### src/rtl/alu_pkg.sv
// Shared ALU operation codes, RV32I opcode/funct fields and the immediate format selector.
// The alu_ctrl map is shared with the ALU in EX.
package alu_pkg;

  localparam logic [3:0] ALU_ADD  = 4'd0;
  localparam logic [3:0] ALU_SUB  = 4'd1;
  localparam logic [3:0] ALU_AND  = 4'd2;
  localparam logic [3:0] ALU_OR   = 4'd3;
  localparam logic [3:0] ALU_XOR  = 4'd4;
  localparam logic [3:0] ALU_SLT  = 4'd5;
  localparam logic [3:0] ALU_SLTU = 4'd6;
  localparam logic [3:0] ALU_SLL  = 4'd7;
  localparam logic [3:0] ALU_SRL  = 4'd8;
  localparam logic [3:0] ALU_SRA  = 4'd9;

  localparam logic [6:0] OPC_OP     = 7'b0110011;
  localparam logic [6:0] OPC_OP_IMM = 7'b0010011;
  localparam logic [6:0] OPC_LUI    = 7'b0110111;
  localparam logic [6:0] OPC_AUIPC  = 7'b0010111;
  localparam logic [6:0] OPC_JAL    = 7'b1101111;
  localparam logic [6:0] OPC_JALR   = 7'b1100111;
  localparam logic [6:0] OPC_BRANCH = 7'b1100011;
  localparam logic [6:0] OPC_LOAD   = 7'b0000011;
  localparam logic [6:0] OPC_STORE  = 7'b0100011;

  localparam logic [2:0] F3_ADD  = 3'b000;
  localparam logic [2:0] F3_SLL  = 3'b001;
  localparam logic [2:0] F3_SLT  = 3'b010;
  localparam logic [2:0] F3_SLTU = 3'b011;
  localparam logic [2:0] F3_XOR  = 3'b100;
  localparam logic [2:0] F3_SR   = 3'b101;
  localparam logic [2:0] F3_OR   = 3'b110;
  localparam logic [2:0] F3_AND  = 3'b111;

  localparam logic [2:0] F3_BEQ  = 3'b000;
  localparam logic [2:0] F3_BNE  = 3'b001;
  localparam logic [2:0] F3_BLT  = 3'b100;
  localparam logic [2:0] F3_BGE  = 3'b101;
  localparam logic [2:0] F3_BLTU = 3'b110;
  localparam logic [2:0] F3_BGEU = 3'b111;

  localparam logic [6:0] F7_BASE = 7'h00;
  localparam logic [6:0] F7_ALT  = 7'h20;

  typedef enum logic [2:0] {IMM_I, IMM_S, IMM_B, IMM_U, IMM_J} imm_fmt_e;

  // alt selects SUB/SRA over ADD/SRL; it has no effect on the other funct3 values.
  function automatic logic [3:0] alu_op_f3(input logic [2:0] f3, input logic alt);
    case (f3)
      F3_ADD:  return alt ? ALU_SUB : ALU_ADD;
      F3_SLL:  return ALU_SLL;
      F3_SLT:  return ALU_SLT;
      F3_SLTU: return ALU_SLTU;
      F3_XOR:  return ALU_XOR;
      F3_SR:   return alt ? ALU_SRA : ALU_SRL;
      F3_OR:   return ALU_OR;
      default: return ALU_AND;
    endcase
  endfunction

endpackage

### src/rtl/alu_imm_gen.sv
// Combinational RV32I immediate extraction with sign extension for I/S/B/U/J formats.
module alu_imm_gen
  import alu_pkg::*;
(
  input  logic        [31:7] instr,
  input  imm_fmt_e           fmt,
  output logic signed [31:0] imm
);

  logic signed [11:0] imm_i;
  logic signed [11:0] imm_s;
  logic signed [12:0] imm_b;
  logic signed [20:0] imm_j;

  assign imm_i = instr[31:20];
  assign imm_s = {instr[31:25], instr[11:7]};
  assign imm_b = {instr[31], instr[7], instr[30:25], instr[11:8], 1'b0};
  assign imm_j = {instr[31], instr[19:12], instr[20], instr[30:21], 1'b0};

  always_comb begin
    imm = 32'(imm_i);
    case (fmt)
      IMM_S:   imm = 32'(imm_s);
      IMM_B:   imm = 32'(imm_b);
      IMM_U:   imm = {instr[31:12], 12'b0};
      IMM_J:   imm = 32'(imm_j);
      default: imm = 32'(imm_i);
    endcase
  end

endmodule

### src/rtl/alu_decode_stage.sv
// RV32I decode/issue stage feeding the ALU: one registered instruction slot with valid/ready.
// Define ALU_DECODE_PERF_EN to add the perf_issued / perf_stall counters.
module alu_decode_stage
  import alu_pkg::*;
#(
  parameter int XLEN       = 32,
  parameter int PERF_CNT_W = 32
) (
  input  logic            clk,
  input  logic            rst_n,
  input  logic            in_valid,
  output logic            in_ready,
  input  logic [31:0]     in_instr,
  input  logic [XLEN-1:0] in_pc,
  input  logic [XLEN-1:0] rs1_data,
  input  logic [XLEN-1:0] rs2_data,
  input  logic            flush,
  output logic            out_valid,
  input  logic            out_ready,
  output logic [XLEN-1:0] out_operand_a,
  output logic [XLEN-1:0] out_operand_b,
  output logic [3:0]      out_alu_ctrl,
  output logic [4:0]      out_rd,
  output logic            out_reg_write,
  output logic            out_is_branch,
  output logic [2:0]      out_funct3,
  output logic [XLEN-1:0] out_pc,
  output logic            out_illegal
`ifdef ALU_DECODE_PERF_EN
  ,
  output logic [PERF_CNT_W-1:0] perf_issued,
  output logic [PERF_CNT_W-1:0] perf_stall
`endif
);

  if (XLEN != 32) begin : g_xlen_check
    $error("alu_decode_stage supports XLEN=32 only");
  end
  if (PERF_CNT_W < 1) begin : g_perf_w_check
    $error("PERF_CNT_W must be at least 1");
  end

  logic [6:0] opcode;
  logic [2:0] funct3;
  logic [6:0] funct7;
  logic [4:0] rd;

  assign opcode = in_instr[6:0];
  assign funct3 = in_instr[14:12];
  assign funct7 = in_instr[31:25];
  assign rd     = in_instr[11:7];

  imm_fmt_e           imm_fmt;
  logic signed [31:0] imm;

  alu_imm_gen u_imm_gen (
    .instr (in_instr[31:7]),
    .fmt   (imm_fmt),
    .imm   (imm)
  );

  logic [XLEN-1:0] dec_a;
  logic [XLEN-1:0] dec_b;
  logic [3:0]      dec_ctrl;
  logic            dec_rw;
  logic            dec_br;
  logic            dec_ill;

  always_comb begin
    imm_fmt  = IMM_I;
    dec_a    = '0;
    dec_b    = '0;
    dec_ctrl = ALU_ADD;
    dec_rw   = 1'b0;
    dec_br   = 1'b0;
    dec_ill  = 1'b0;
    case (opcode)
      OPC_OP: begin
        dec_a  = rs1_data;
        dec_b  = rs2_data;
        dec_rw = 1'b1;
        if (funct7 == F7_BASE)
          dec_ctrl = alu_op_f3(funct3, 1'b0);
        else if (funct7 == F7_ALT && (funct3 == F3_ADD || funct3 == F3_SR))
          dec_ctrl = alu_op_f3(funct3, 1'b1);
        else
          dec_ill = 1'b1;
      end
      OPC_OP_IMM: begin
        dec_a    = rs1_data;
        dec_b    = imm;
        dec_rw   = 1'b1;
        dec_ctrl = alu_op_f3(funct3, 1'b0);
        // Shifts take the 5-bit shamt; the upper immediate bits select SRL/SRA or are illegal.
        if (funct3 == F3_SLL) begin
          dec_b = {{(XLEN-5){1'b0}}, in_instr[24:20]};
          if (funct7 != F7_BASE) dec_ill = 1'b1;
        end else if (funct3 == F3_SR) begin
          dec_b = {{(XLEN-5){1'b0}}, in_instr[24:20]};
          if (funct7 == F7_ALT)       dec_ctrl = ALU_SRA;
          else if (funct7 != F7_BASE) dec_ill  = 1'b1;
        end
      end
      OPC_LUI: begin
        imm_fmt = IMM_U;
        dec_b   = imm;
        dec_rw  = 1'b1;
      end
      OPC_AUIPC: begin
        imm_fmt = IMM_U;
        dec_a   = in_pc;
        dec_b   = imm;
        dec_rw  = 1'b1;
      end
      OPC_JAL, OPC_JALR: begin
        dec_a  = in_pc;
        dec_b  = XLEN'(4);
        dec_rw = 1'b1;
      end
      OPC_BRANCH: begin
        imm_fmt = IMM_B;
        dec_a   = rs1_data;
        dec_b   = rs2_data;
        dec_br  = 1'b1;
        case (funct3)
          F3_BEQ, F3_BNE:   dec_ctrl = ALU_SUB;
          F3_BLT, F3_BGE:   dec_ctrl = ALU_SLT;
          F3_BLTU, F3_BGEU: dec_ctrl = ALU_SLTU;
          default:          dec_ill  = 1'b1;
        endcase
      end
      OPC_LOAD: begin
        dec_a  = rs1_data;
        dec_b  = imm;
        dec_rw = 1'b1;
      end
      OPC_STORE: begin
        imm_fmt = IMM_S;
        dec_a   = rs1_data;
        dec_b   = imm;
      end
      default: dec_ill = 1'b1;
    endcase
    if (dec_ill) begin
      dec_a    = '0;
      dec_b    = '0;
      dec_ctrl = ALU_ADD;
      dec_rw   = 1'b0;
      dec_br   = 1'b0;
    end
    if (rd == 5'd0) dec_rw = 1'b0;
  end

  logic accept;
  assign in_ready = !flush && (!out_valid || out_ready);
  assign accept   = in_valid && in_ready;

  // ---- stage boundary: decode -> issue register ----
  logic            vld_p1;
  logic [XLEN-1:0] opnd_a_p1;
  logic [XLEN-1:0] opnd_b_p1;
  logic [3:0]      ctrl_p1;
  logic [4:0]      rd_p1;
  logic            rw_p1;
  logic            br_p1;
  logic [2:0]      f3_p1;
  logic [XLEN-1:0] pc_p1;
  logic            ill_p1;

  always_ff @(posedge clk or negedge rst_n) begin
    if (!rst_n) begin
      vld_p1    <= 1'b0;
      opnd_a_p1 <= '0;
      opnd_b_p1 <= '0;
      ctrl_p1   <= ALU_ADD;
      rd_p1     <= '0;
      rw_p1     <= 1'b0;
      br_p1     <= 1'b0;
      f3_p1     <= '0;
      pc_p1     <= '0;
      ill_p1    <= 1'b0;
    end else begin
      if (flush)          vld_p1 <= 1'b0;
      else if (accept)    vld_p1 <= 1'b1;
      else if (out_ready) vld_p1 <= 1'b0;
      if (accept) begin
        opnd_a_p1 <= dec_a;
        opnd_b_p1 <= dec_b;
        ctrl_p1   <= dec_ctrl;
        rd_p1     <= rd;
        rw_p1     <= dec_rw;
        br_p1     <= dec_br;
        f3_p1     <= funct3;
        pc_p1     <= in_pc;
        ill_p1    <= dec_ill;
      end
    end
  end

  assign out_valid     = vld_p1;
  assign out_operand_a = opnd_a_p1;
  assign out_operand_b = opnd_b_p1;
  assign out_alu_ctrl  = ctrl_p1;
  assign out_rd        = rd_p1;
  assign out_reg_write = rw_p1;
  assign out_is_branch = br_p1;
  assign out_funct3    = f3_p1;
  assign out_pc        = pc_p1;
  assign out_illegal   = ill_p1;

`ifdef ALU_DECODE_PERF_EN
  always_ff @(posedge clk or negedge rst_n) begin
    if (!rst_n) begin
      perf_issued <= '0;
      perf_stall  <= '0;
    end else if (vld_p1) begin
      if (out_ready) perf_issued <= perf_issued + 1'b1;
      else           perf_stall  <= perf_stall + 1'b1;
    end
  end
`endif

endmodule

### config.mk
export PLATFORM = ihp-sg13g2
export DESIGN_NAME = alu_decode_stage
export DESIGN_NICKNAME = d
export VERILOG_FILES = /design/src/rtl/alu_pkg.sv /design/src/rtl/alu_imm_gen.sv /design/src/rtl/alu_decode_stage.sv
export SDC_FILE = /design/constraint.sdc
export NUM_CORES = 1
export LEC_CHECK = 0
export BUFFER_PORTS_ARGS = -buffer_cell sg13g2_buf_2
export CAP_MARGIN = 5
export CORE_MARGIN = 24
export CORE_UTILIZATION = 25
export DETAILED_ROUTE_END_ITERATION = 10
export GPL_TIMING_DRIVEN = 0
export PLACE_DENSITY = 0.45
export SLEW_MARGIN = 10
export SYNTH_ARGS = -nofsm -noshare
export SYNTH_HDL_FRONTEND = slang
export SYNTH_SLANG_ARGS = --single-unit
### constraint.sdc
create_clock -name clk -period 1.16 [get_ports clk]
set_input_delay 0.058 -clock clk [delete_from_list [all_inputs] [get_ports clk]]
set_output_delay 0.058 -clock clk [all_outputs]
set_load 0.01 [all_outputs]
==> results of run 1 <==
## layer usage
| layer | vias to the layer above | GRT usage (%) | routed length, µm |
|---|---|---|---|
| Metal1 | 2767 | - | - |
| Metal2 | 2732 | 18.15 | 17750 |
| Metal3 | 124 | 12.94 | 17020 |
| Metal4 | 0 | 0.07331 | 674 |
| Metal5 | - | 0 | 0 |
## critical path: cells and delay by family (launching register included)
family	cells	cell delay (ns)
buffers and inverters	5	0.41
DFF	1	0.18
and+or+nand+nor	4	0.47
AOI/OAI and AO/OA	1	0.09
## final cells by class
class	count	area (µm²)	area share, %
flip-flops and latches	112	5489	35.36
repair buffers	429	4961	31.95
multi-input cells	317	3518	22.66
clock buffers	17	749.3	4.827
plain buffers	45	740.3	4.769
inverters	11	67.13	0.4324
## placed cells by master, fill, tap and decap left out, drive strengths merged, types with 3 or more instances in the layout
| cell type | instances |
|---|---|
| o21ai | 52 |
| and2 | 7 |
| nand2b | 5 |
| nor4 | 6 |
| a22oi | 70 |
| or4 | 3 |
| inv | 11 |
| a221oi | 24 |
| dlygate4sd3 | 109 |
| nor2b | 5 |
| nor2 | 31 |
| mux2 | 41 |
| a21oi | 8 |
| dfrbpq | 112 |
| nand2 | 55 |
| buf | 382 |
## power by group
part / switching [W] / internal, W
clock: 0.00112 / 0.00207
sequential: 0.000113 / 0.00560
combinational: 0.000596 / 0.000799
total: 0.00183 / 0.00846
## state kept, by name (all words and copies together), names as in the netlist
name           cells
out_illegal        1
out_operand_a     32
out_alu_ctrl       4
out_is_branch      1
out_funct3         3
out_pc            32
out_operand_b     32
out_reg_write      1
out_valid          1
out_rd             5
## repair_timing
action                     4_1_cts  5_1_grt
setup buffers                   11       11
setup endpoints to repair      105       75
hold buffers                   109        0
gates resized for setup         66       32
pin swaps                       30       24
hold endpoints to repair        97        0
## through the flow
step	area [µm²]	power, W	std cells
after CTS	15230	0.01034	922
after detailed placement	12300	0.006840	787
after global placement	11880	0.006800	729
after global routing	15520	0.01065	931
final	15520	0.01030	931
after floorplan	9689	0.006159	488
## how the worst min path moves through the flow
stage | cells after the start | from | end | slack (ns)
floorplan | 1 | flush | out_valid | 0.11
global placement | 2 | flush | out_valid | 0.19
detailed placement | 2 | flush | out_valid | 0.20
CTS | 3 | rs2_data[5] | out_operand_b[5] | 0.0009
global route | 3 | in_instr[26] | out_operand_b[26] | 0.002
finish | 3 | rs2_data[5] | out_operand_b[5] | 0.01
## logic make-up (layout without fill, tap and decap cells)
family / after synthesis / in the layout / share of synthesized area, %
AOI/OAI and AO/OA: 156 / 156 / 17.39
and+or+nand+nor: 118 / 118 / 10.48
DFF: 112 / 112 / 56.69
buffers and inverters: 59 / 502 / 7.461
muxes: 41 / 41 / 7.686
xor gates and xnor gates: 2 / 2 / 0.2999
## cell usage after synthesis, types with 2 or more instances
cell,number
dfrbpq_1,112
a22oi_1,70
nand2_1,54
o21ai_1,52
mux2_1,41
nor2_1,30
buf_1,26
a221oi_1,24
buf_8,9
inv_1,9
a21oi_1,7
and2_1,5
buf_2,5
buf_4,5
buf_16,3
nand2b_1,3
nor2b_1,3
nor4_1,3
nor4_2,3
or4_1,3
a21o_1,2
and2_2,2
nand2b_2,2
nand4_1,2
nor2b_2,2
nor3_1,2
xor2_1,2
==> reports/qor_table.md, run 1 <==
| Stage | Parameter | This run |
| --- | --- | --- |
| clock tree | Clk slew on worst S/H paths | 0.03 ns |
| synthesis | Syn Std Cell Area | 9682 µm² |
| power and ir drop | Worst supply voltage drop on vdd | 0.03157 V |
| clock tree | Library cell used as clock root buffer | buf_8 |
| sta | Relative slew margins | 86.77% |
| clock tree | # clock sinks | 112 |
| synthesis | Largest area contributor in the synthesized netlist | dfrbpq_1 |
| critical path | Crit path max fanout | 8 |
| placed design | Placer congestion estimate | 0.5979 |
| critical path | Category of the worst setup path capture point | flip-flop |
| global routing | Number of antenna violations at the first check in global routing | 0 |
| critical path | Most frequent cell on the critical path | buf_8 |
| critical path | Slowest stage cell, crit path | or4_1 |
| sta | Final worst path period need | 1.275 ns |
| sta | Clock skew | 0.02324 ns |
| clock tree | CTS buffer count | 17 |
| critical path | Critical Path Source Type | flip-flop |
| route | Count of nets left with antenna violations after detail routing | 0 |
| global routing | Maximum number of pins on one net before global-route repair | 17 |
| clock tree | Htree depth | 4 |
| placed design | Post-place setup slack | -0.6139 ns |
| critical path | Slowest stage delay, CP | 0.23 ns |
| placed design | Port Buffers | 241 |
| route | Final wirelength | 35.45 mm |
| finish | Final #Nets | 1066 |
| global routing | Vias in the first global route | 6133 |
| job | Max-cap violations | 0 |
| finish | Inserted Diodes | 0 |
| power and ir drop | Power density relative to cell area | 663.3 nW/µm² |
| sta | Final count of pins violating max slew | 0 |
| global routing | Global route overflow | 0 |
| floorplanning | Count of pins on the block boundary | 246 |
| sta | Final WS setup | -0.1145 ns |
| synthesis | Area share of the leading cell type in the synthesized netlist | 56.69% |
| synthesis | Post-Syn Instances | 488 |
| synthesis | Distinct cell type count after synthesis | 34 |
| sta | Fin. Hold Viols | 0 |
| synthesis | Most frequently used flop master after synthesis | dfrbpq_1 |
| synthesis | Total of flip-flops plus latches after synthesis | 112 |
| floorplanning | Core area | 37850 µm² |
| route | First-pass DRT Iterations | 4 |
| finish | Number of fillers in the final layout | 2290 |
| sta | Setup repair after global routing missed its margin | true |
| sta | Final setup violation count | 64 |
| critical path | Data required, critical path | 1.33 ns |
| critical path | Cells along the critical path | nor2b_2 > nor2_2 > nand2_2 > buf_8 > or4_1 > buf_8 > buf_8 > buf_8 > buf_8 > o21ai_1 |
| critical path | CP Class | flip-flop to flip-flop |
| floorplanning | Starting utilization of the core area | 25.58% |
| floorplanning | Number of well taps | 0 |
| clock tree | Worst skew pair latency | 0.32 ns |
| floorplanning | Y dimension of the die | 244.8 µm |
| route | Overall via count from detail_route | 5623 |
| route | Wirelength per Cell | 38.08 µm |
| power and ir drop | Total leakage power | 1537 nW |
| floorplanning | Area enclosed by the die boundary | 59920 µm² |
| critical path | CP arrival | 1.45 ns |
| synthesis | Warning count from the yosys run | 1 |
| route | Violation count after the first detailed-routing iteration | 305 |
| critical path | R2r setup slk | -0.11 ns |
| sta | Pins over their fanout limit | 1 |
| sta | TNS Setup | -3.522 ns |
| critical path | Origin of the critical flop-to-flop path | out_valid |
| clock tree | TritonCTS clock tree | done |
| finish | Signed area change from the synthesized netlist to the final layout | 60.34% |
| critical path | Startpoint of the worst setup timing path | out_valid |
| critical path | RR Endpoint | out_operand_a[4] |
| critical path | Last element of the critical path | out_operand_a[4] |
| synthesis | Biggest area contributors in the synthesized netlist | dfrbpq_1 57%, a22oi_1 7.8%, mux2_1 7.7% |
| clock tree | Largest buffer count on any clock path | 2 |
| critical path | Logic depth of the worst register-to-register path | 10 |
| synthesis | Mean instance size in the synthesized netlist | 19.84 µm² |
| route | DRC viols | 0 |
| synthesis | Sequential cell area fraction in the yosys report | 56.69% |
| floorplanning | Number of placement rows | 51 |
| finish | Fraction of the core area covered by cells at the end of the flow | 41.02% |
| synthesis | Net count after synthesis | 621 |
| hold path | Worst min path class | input port to flip-flop |
| sta | Minimum hold slack | 0.01049 ns |
| sta | Fraction of the cycle the final worst path needs | 109.9% |
| global routing | Wire length of the first global-routing pass | 49.85 mm |
| outcome | Failing checks | max-fanout violations, negative setup slack |
| route | Via density per instance | 6.040 |
| outcome | Run status | finished, violations left |
| finish | Fraction of layout instances using a drive strength above 1 | 37.27% |
| floorplanning | X dimension of the die | 244.8 µm |
| global routing | Global router's overall resource usage | 7.660% |
| placed design | Detailed placement HPWL | 28.49 mm |
| sta | Slew of the pin with the lowest slew margin | 0.3318 ns |
| sta | FMAX | 784.6 MHz |
No activity file was read; power rests on OpenSTA's default activity.
==> run 2: changes to the inputs <==
- PLACE_DENSITY: 0.45 -> default
- SETUP_SLACK_MARGIN: default -> 0.5
==> run 2 against run 1 <==
  * First-iteration DRC count up 62%
  * Sequential share of layout area is 5.1 points lower
  * Clock power rose by 7.8%
  * Routed wire length grew 14%
  * The run still ends with max-fanout violations, negative setup slack unresolved
  * Largest power group unchanged
  * Cell count increased by 16%
  * Non-clock buffer count grew 136
  * Final area grew 19%
  * Critical endpoint is now out_operand_b[7]
  * Power is 7.8% higher
  * Worst hold slack better by 0.012 ns
==> reports/qor_table.md, run 2 (same netlist as run 1, synthesis figures left out) <==
| Stage | Parameter | This run |
| --- | --- | --- |
| outcome | Run status | finished, violations left |
| outcome | Failing checks | max-fanout violations, negative setup slack |
| finish | Fraction of layout instances using a drive strength above 1 | 40.48% |
| clock tree | # clock sinks | 112 |
| route | Violation count after the first detailed-routing iteration | 495 |
| finish | Signed area change from the synthesized netlist to the final layout | 90.65% |
| critical path | Origin of the critical flop-to-flop path | out_valid |
| job | Max-cap violations | 0 |
| global routing | Metal2 usage | 20.95% |
| global routing | Most congested layer reported by global routing | Metal2 |
| floorplanning | Area enclosed by the die boundary | 59920 µm² |
| critical path | Category of the worst setup path capture point | flip-flop |
| critical path | CP Class | flip-flop to flip-flop |
| sta | Final setup violation count | 102 |
| route | Via density per instance | 5.982 |
| hold path | Endpoint of the worst hold path | out_is_branch |
| global routing | Wire length of the first global-routing pass | 53.26 mm |
| placed design | Detailed placement HPWL | 27.79 mm |
| clock tree | CTS buffer count | 17 |
| route | Final wirelength | 40.55 mm |
| hold path | Worst min path class | input port to flip-flop |
| power and ir drop | Internal power component | 0.009030 W |
| sta | Relative slew margins | 88.77% |
| route | Wirelength per Cell | 37.48 µm |
| critical path | Critical Path Source Type | flip-flop |
| floorplanning | Y dimension of the die | 244.8 µm |
| finish | Final #Nets | 1202 |
| sta | Slew of the pin with the lowest slew margin | 0.2815 ns |
| global routing | Global router's overall resource usage | 8.333% |
| critical path | Data required, critical path | 1.33 ns |
| floorplanning | Core area | 37850 µm² |
| global routing | Global route overflow | 0 |
| sta | Setup repair after global routing missed its margin | true |
| power and ir drop | Total leakage power | 1436 nW |
| power and ir drop | Clock share of power | 31.0% |
| route | DRC viols | 0 |
| power and ir drop | Worst supply voltage drop on vdd | 0.01850 V |
| sta | Pins over their fanout limit | 1 |
| critical path | RR Endpoint | out_operand_b[7] |
| route | Count of nets left with antenna violations after detail routing | 0 |
| global routing | Maximum number of pins on one net before global-route repair | 17 |
| power and ir drop | Switching Share | 18.63% |
| sta | Final worst path period need | 1.327 ns |
| power and ir drop | Power density relative to cell area | 601.3 nW/µm² |
| route | Detailed-routed wire length on Metal4 | 2.691 mm |
| critical path | Crit path max fanout | 7 |
| critical path | CP arrival | 1.50 ns |
| clock tree | Largest buffer count on any clock path | 2 |
| clock tree | Library cell used as clock root buffer | buf_8 |
| hold path | Instance count along the most critical hold path | 3 |
| placed design | Post-place setup slack | -0.5463 ns |
| clock tree | Htree depth | 4 |
| global routing | Number of antenna violations at the first check in global routing | 0 |
| floorplanning | X dimension of the die | 244.8 µm |
| clock tree | Worst skew pair latency | 0.31 ns |
| power and ir drop | Total chip power | 0.01110 W |
| finish | Inserted Diodes | 0 |
| power and ir drop | Sw power | 0.002067 W |
| sta | Final WS setup | -0.1665 ns |
| hold path | Startpoint of the tightest hold check path | in_instr[6] |
| route | Metal2 WL | 21.17 mm |
| power and ir drop | Part of the total power dissipated in combinational logic | 17.1% |
| placed design | Port Buffers | 241 |
| global routing | Vias in the first global route | 6316 |
| clock tree | TritonCTS clock tree | done |
| global routing | Metal3 track demand over resource | 12.66% |
| floorplanning | Number of placement rows | 51 |
| critical path | R2r setup slk | -0.17 ns |
| route | Total length of routed Metal3 wires | 16.66 mm |
| sta | Clock skew | 0.008463 ns |
| critical path | Logic depth of the worst register-to-register path | 11 |
| power and ir drop | Seq pwr share | 51.9% |
| route | Overall via count from detail_route | 6472 |
| clock tree | Clk slew on worst S/H paths | 0.03 ns |
| finish | Most common cell after layout, fill and taps aside | buf_2 |
| sta | FMAX | 753.9 MHz |
| route | First-pass DRT Iterations | 5 |
| sta | Fraction of the cycle the final worst path needs | 114.4% |
| floorplanning | Number of well taps | 0 |
| sta | Final count of pins violating max slew | 0 |
| global routing | Metal4 Use GR | 0.6818% |
| placed design | Placer congestion estimate | 0.5653 |
| finish | Top library cells by usage in the layout, fill and taps aside | 214 x buf_2, 192 x buf_1, 100 x dlygate4sd3_1 |
| floorplanning | Count of pins on the block boundary | 246 |
| sta | Fin. Hold Viols | 0 |
| finish | Fraction of the core area covered by cells at the end of the flow | 48.77% |
| floorplanning | Starting utilization of the core area | 25.58% |
## run 2: repair_timing
action / in CTS / in global routing
resized for setup: 167 / 112
endpoints found under the hold margin: 89 / 0
setup buffers: 76 / 86
hold buffers: 100 / 0
endpoints found under the setup margin: 236 / 232
pin swaps: 24 / 27
## run 2: metal layers
metal	part of all wire [%]	vias to the layer above
Metal2	52	3111
Metal5	0.10	-
Metal3	41	292
Metal1	-	3065
Metal4	6.6	4
## run 2: worst max-delay path by stage
stage / cells past startpoint / endpoint / from / slack [ns]
2_1_floorplan: 8 / out_alu_ctrl[2] / out_valid / 0.03
3_3_place_gp: 1 / out_pc[4] / rst_n / -0.63
3_5_place_dp: 12 / out_operand_b[25] / in_instr[13] / -0.55
4_1_cts: 11 / in_ready / out_valid / -0.11
5_1_grt: 15 / out_valid / out_valid / -0.25
6_report: 11 / out_operand_b[7] / out_valid / -0.17
## run 2: final cells by class
cell class / instances / area (µm²)
plain buffers: 48 / 1136
clock buffers: 32 / 858.2
fillers: 2059 / 19390
inverters: 11 / 67.13
multi-input cells: 317 / 3567
flip-flops and latches: 112 / 5579
repair buffers: 562 / 7250
## run 2: power by group through the flow
stage	logic (W)	clock network [W]	registers, W
6_report	0.00189	0.00344	0.00576
5_1_grt	0.00202	0.00368	0.00578
4_1_cts	0.00159	0.00350	0.00570
3_5_place_dp	0.00109	0	0.00574
3_3_place_gp	0.00103	0	0.00575
2_1_floorplan	0.000373	0	0.00580
## run 2: metrics by stage
stage | std cells | setup TNS [ns] | hold WS (ns) | cell area (µm²)
final | 1082 | -8.723 | 0.02245 | 18460
after global placement | 729 | -74.47 | 0.1887 | 11970
after detailed placement | 788 | -35.43 | 0.1958 | 12400
after floorplan | 488 | 0 | 0.1138 | 9785
after global routing | 1082 | -14.53 | 0.002940 | 18460
after CTS | 996 | -3.067 | 0.002092 | 16830
## run 2: critical path, cell delays in order (launching register included)
cell	delay (ns)
dfrbpq_2	0.18
nor2b_2	0.09
nor2_2	0.07
buf_2	0.09
nand2_2	0.05
buf_8	0.08
or4_1	0.21
buf_8	0.12
buf_16	0.09
buf_16	0.07
buf_1	0.07
o21ai_1	0.07
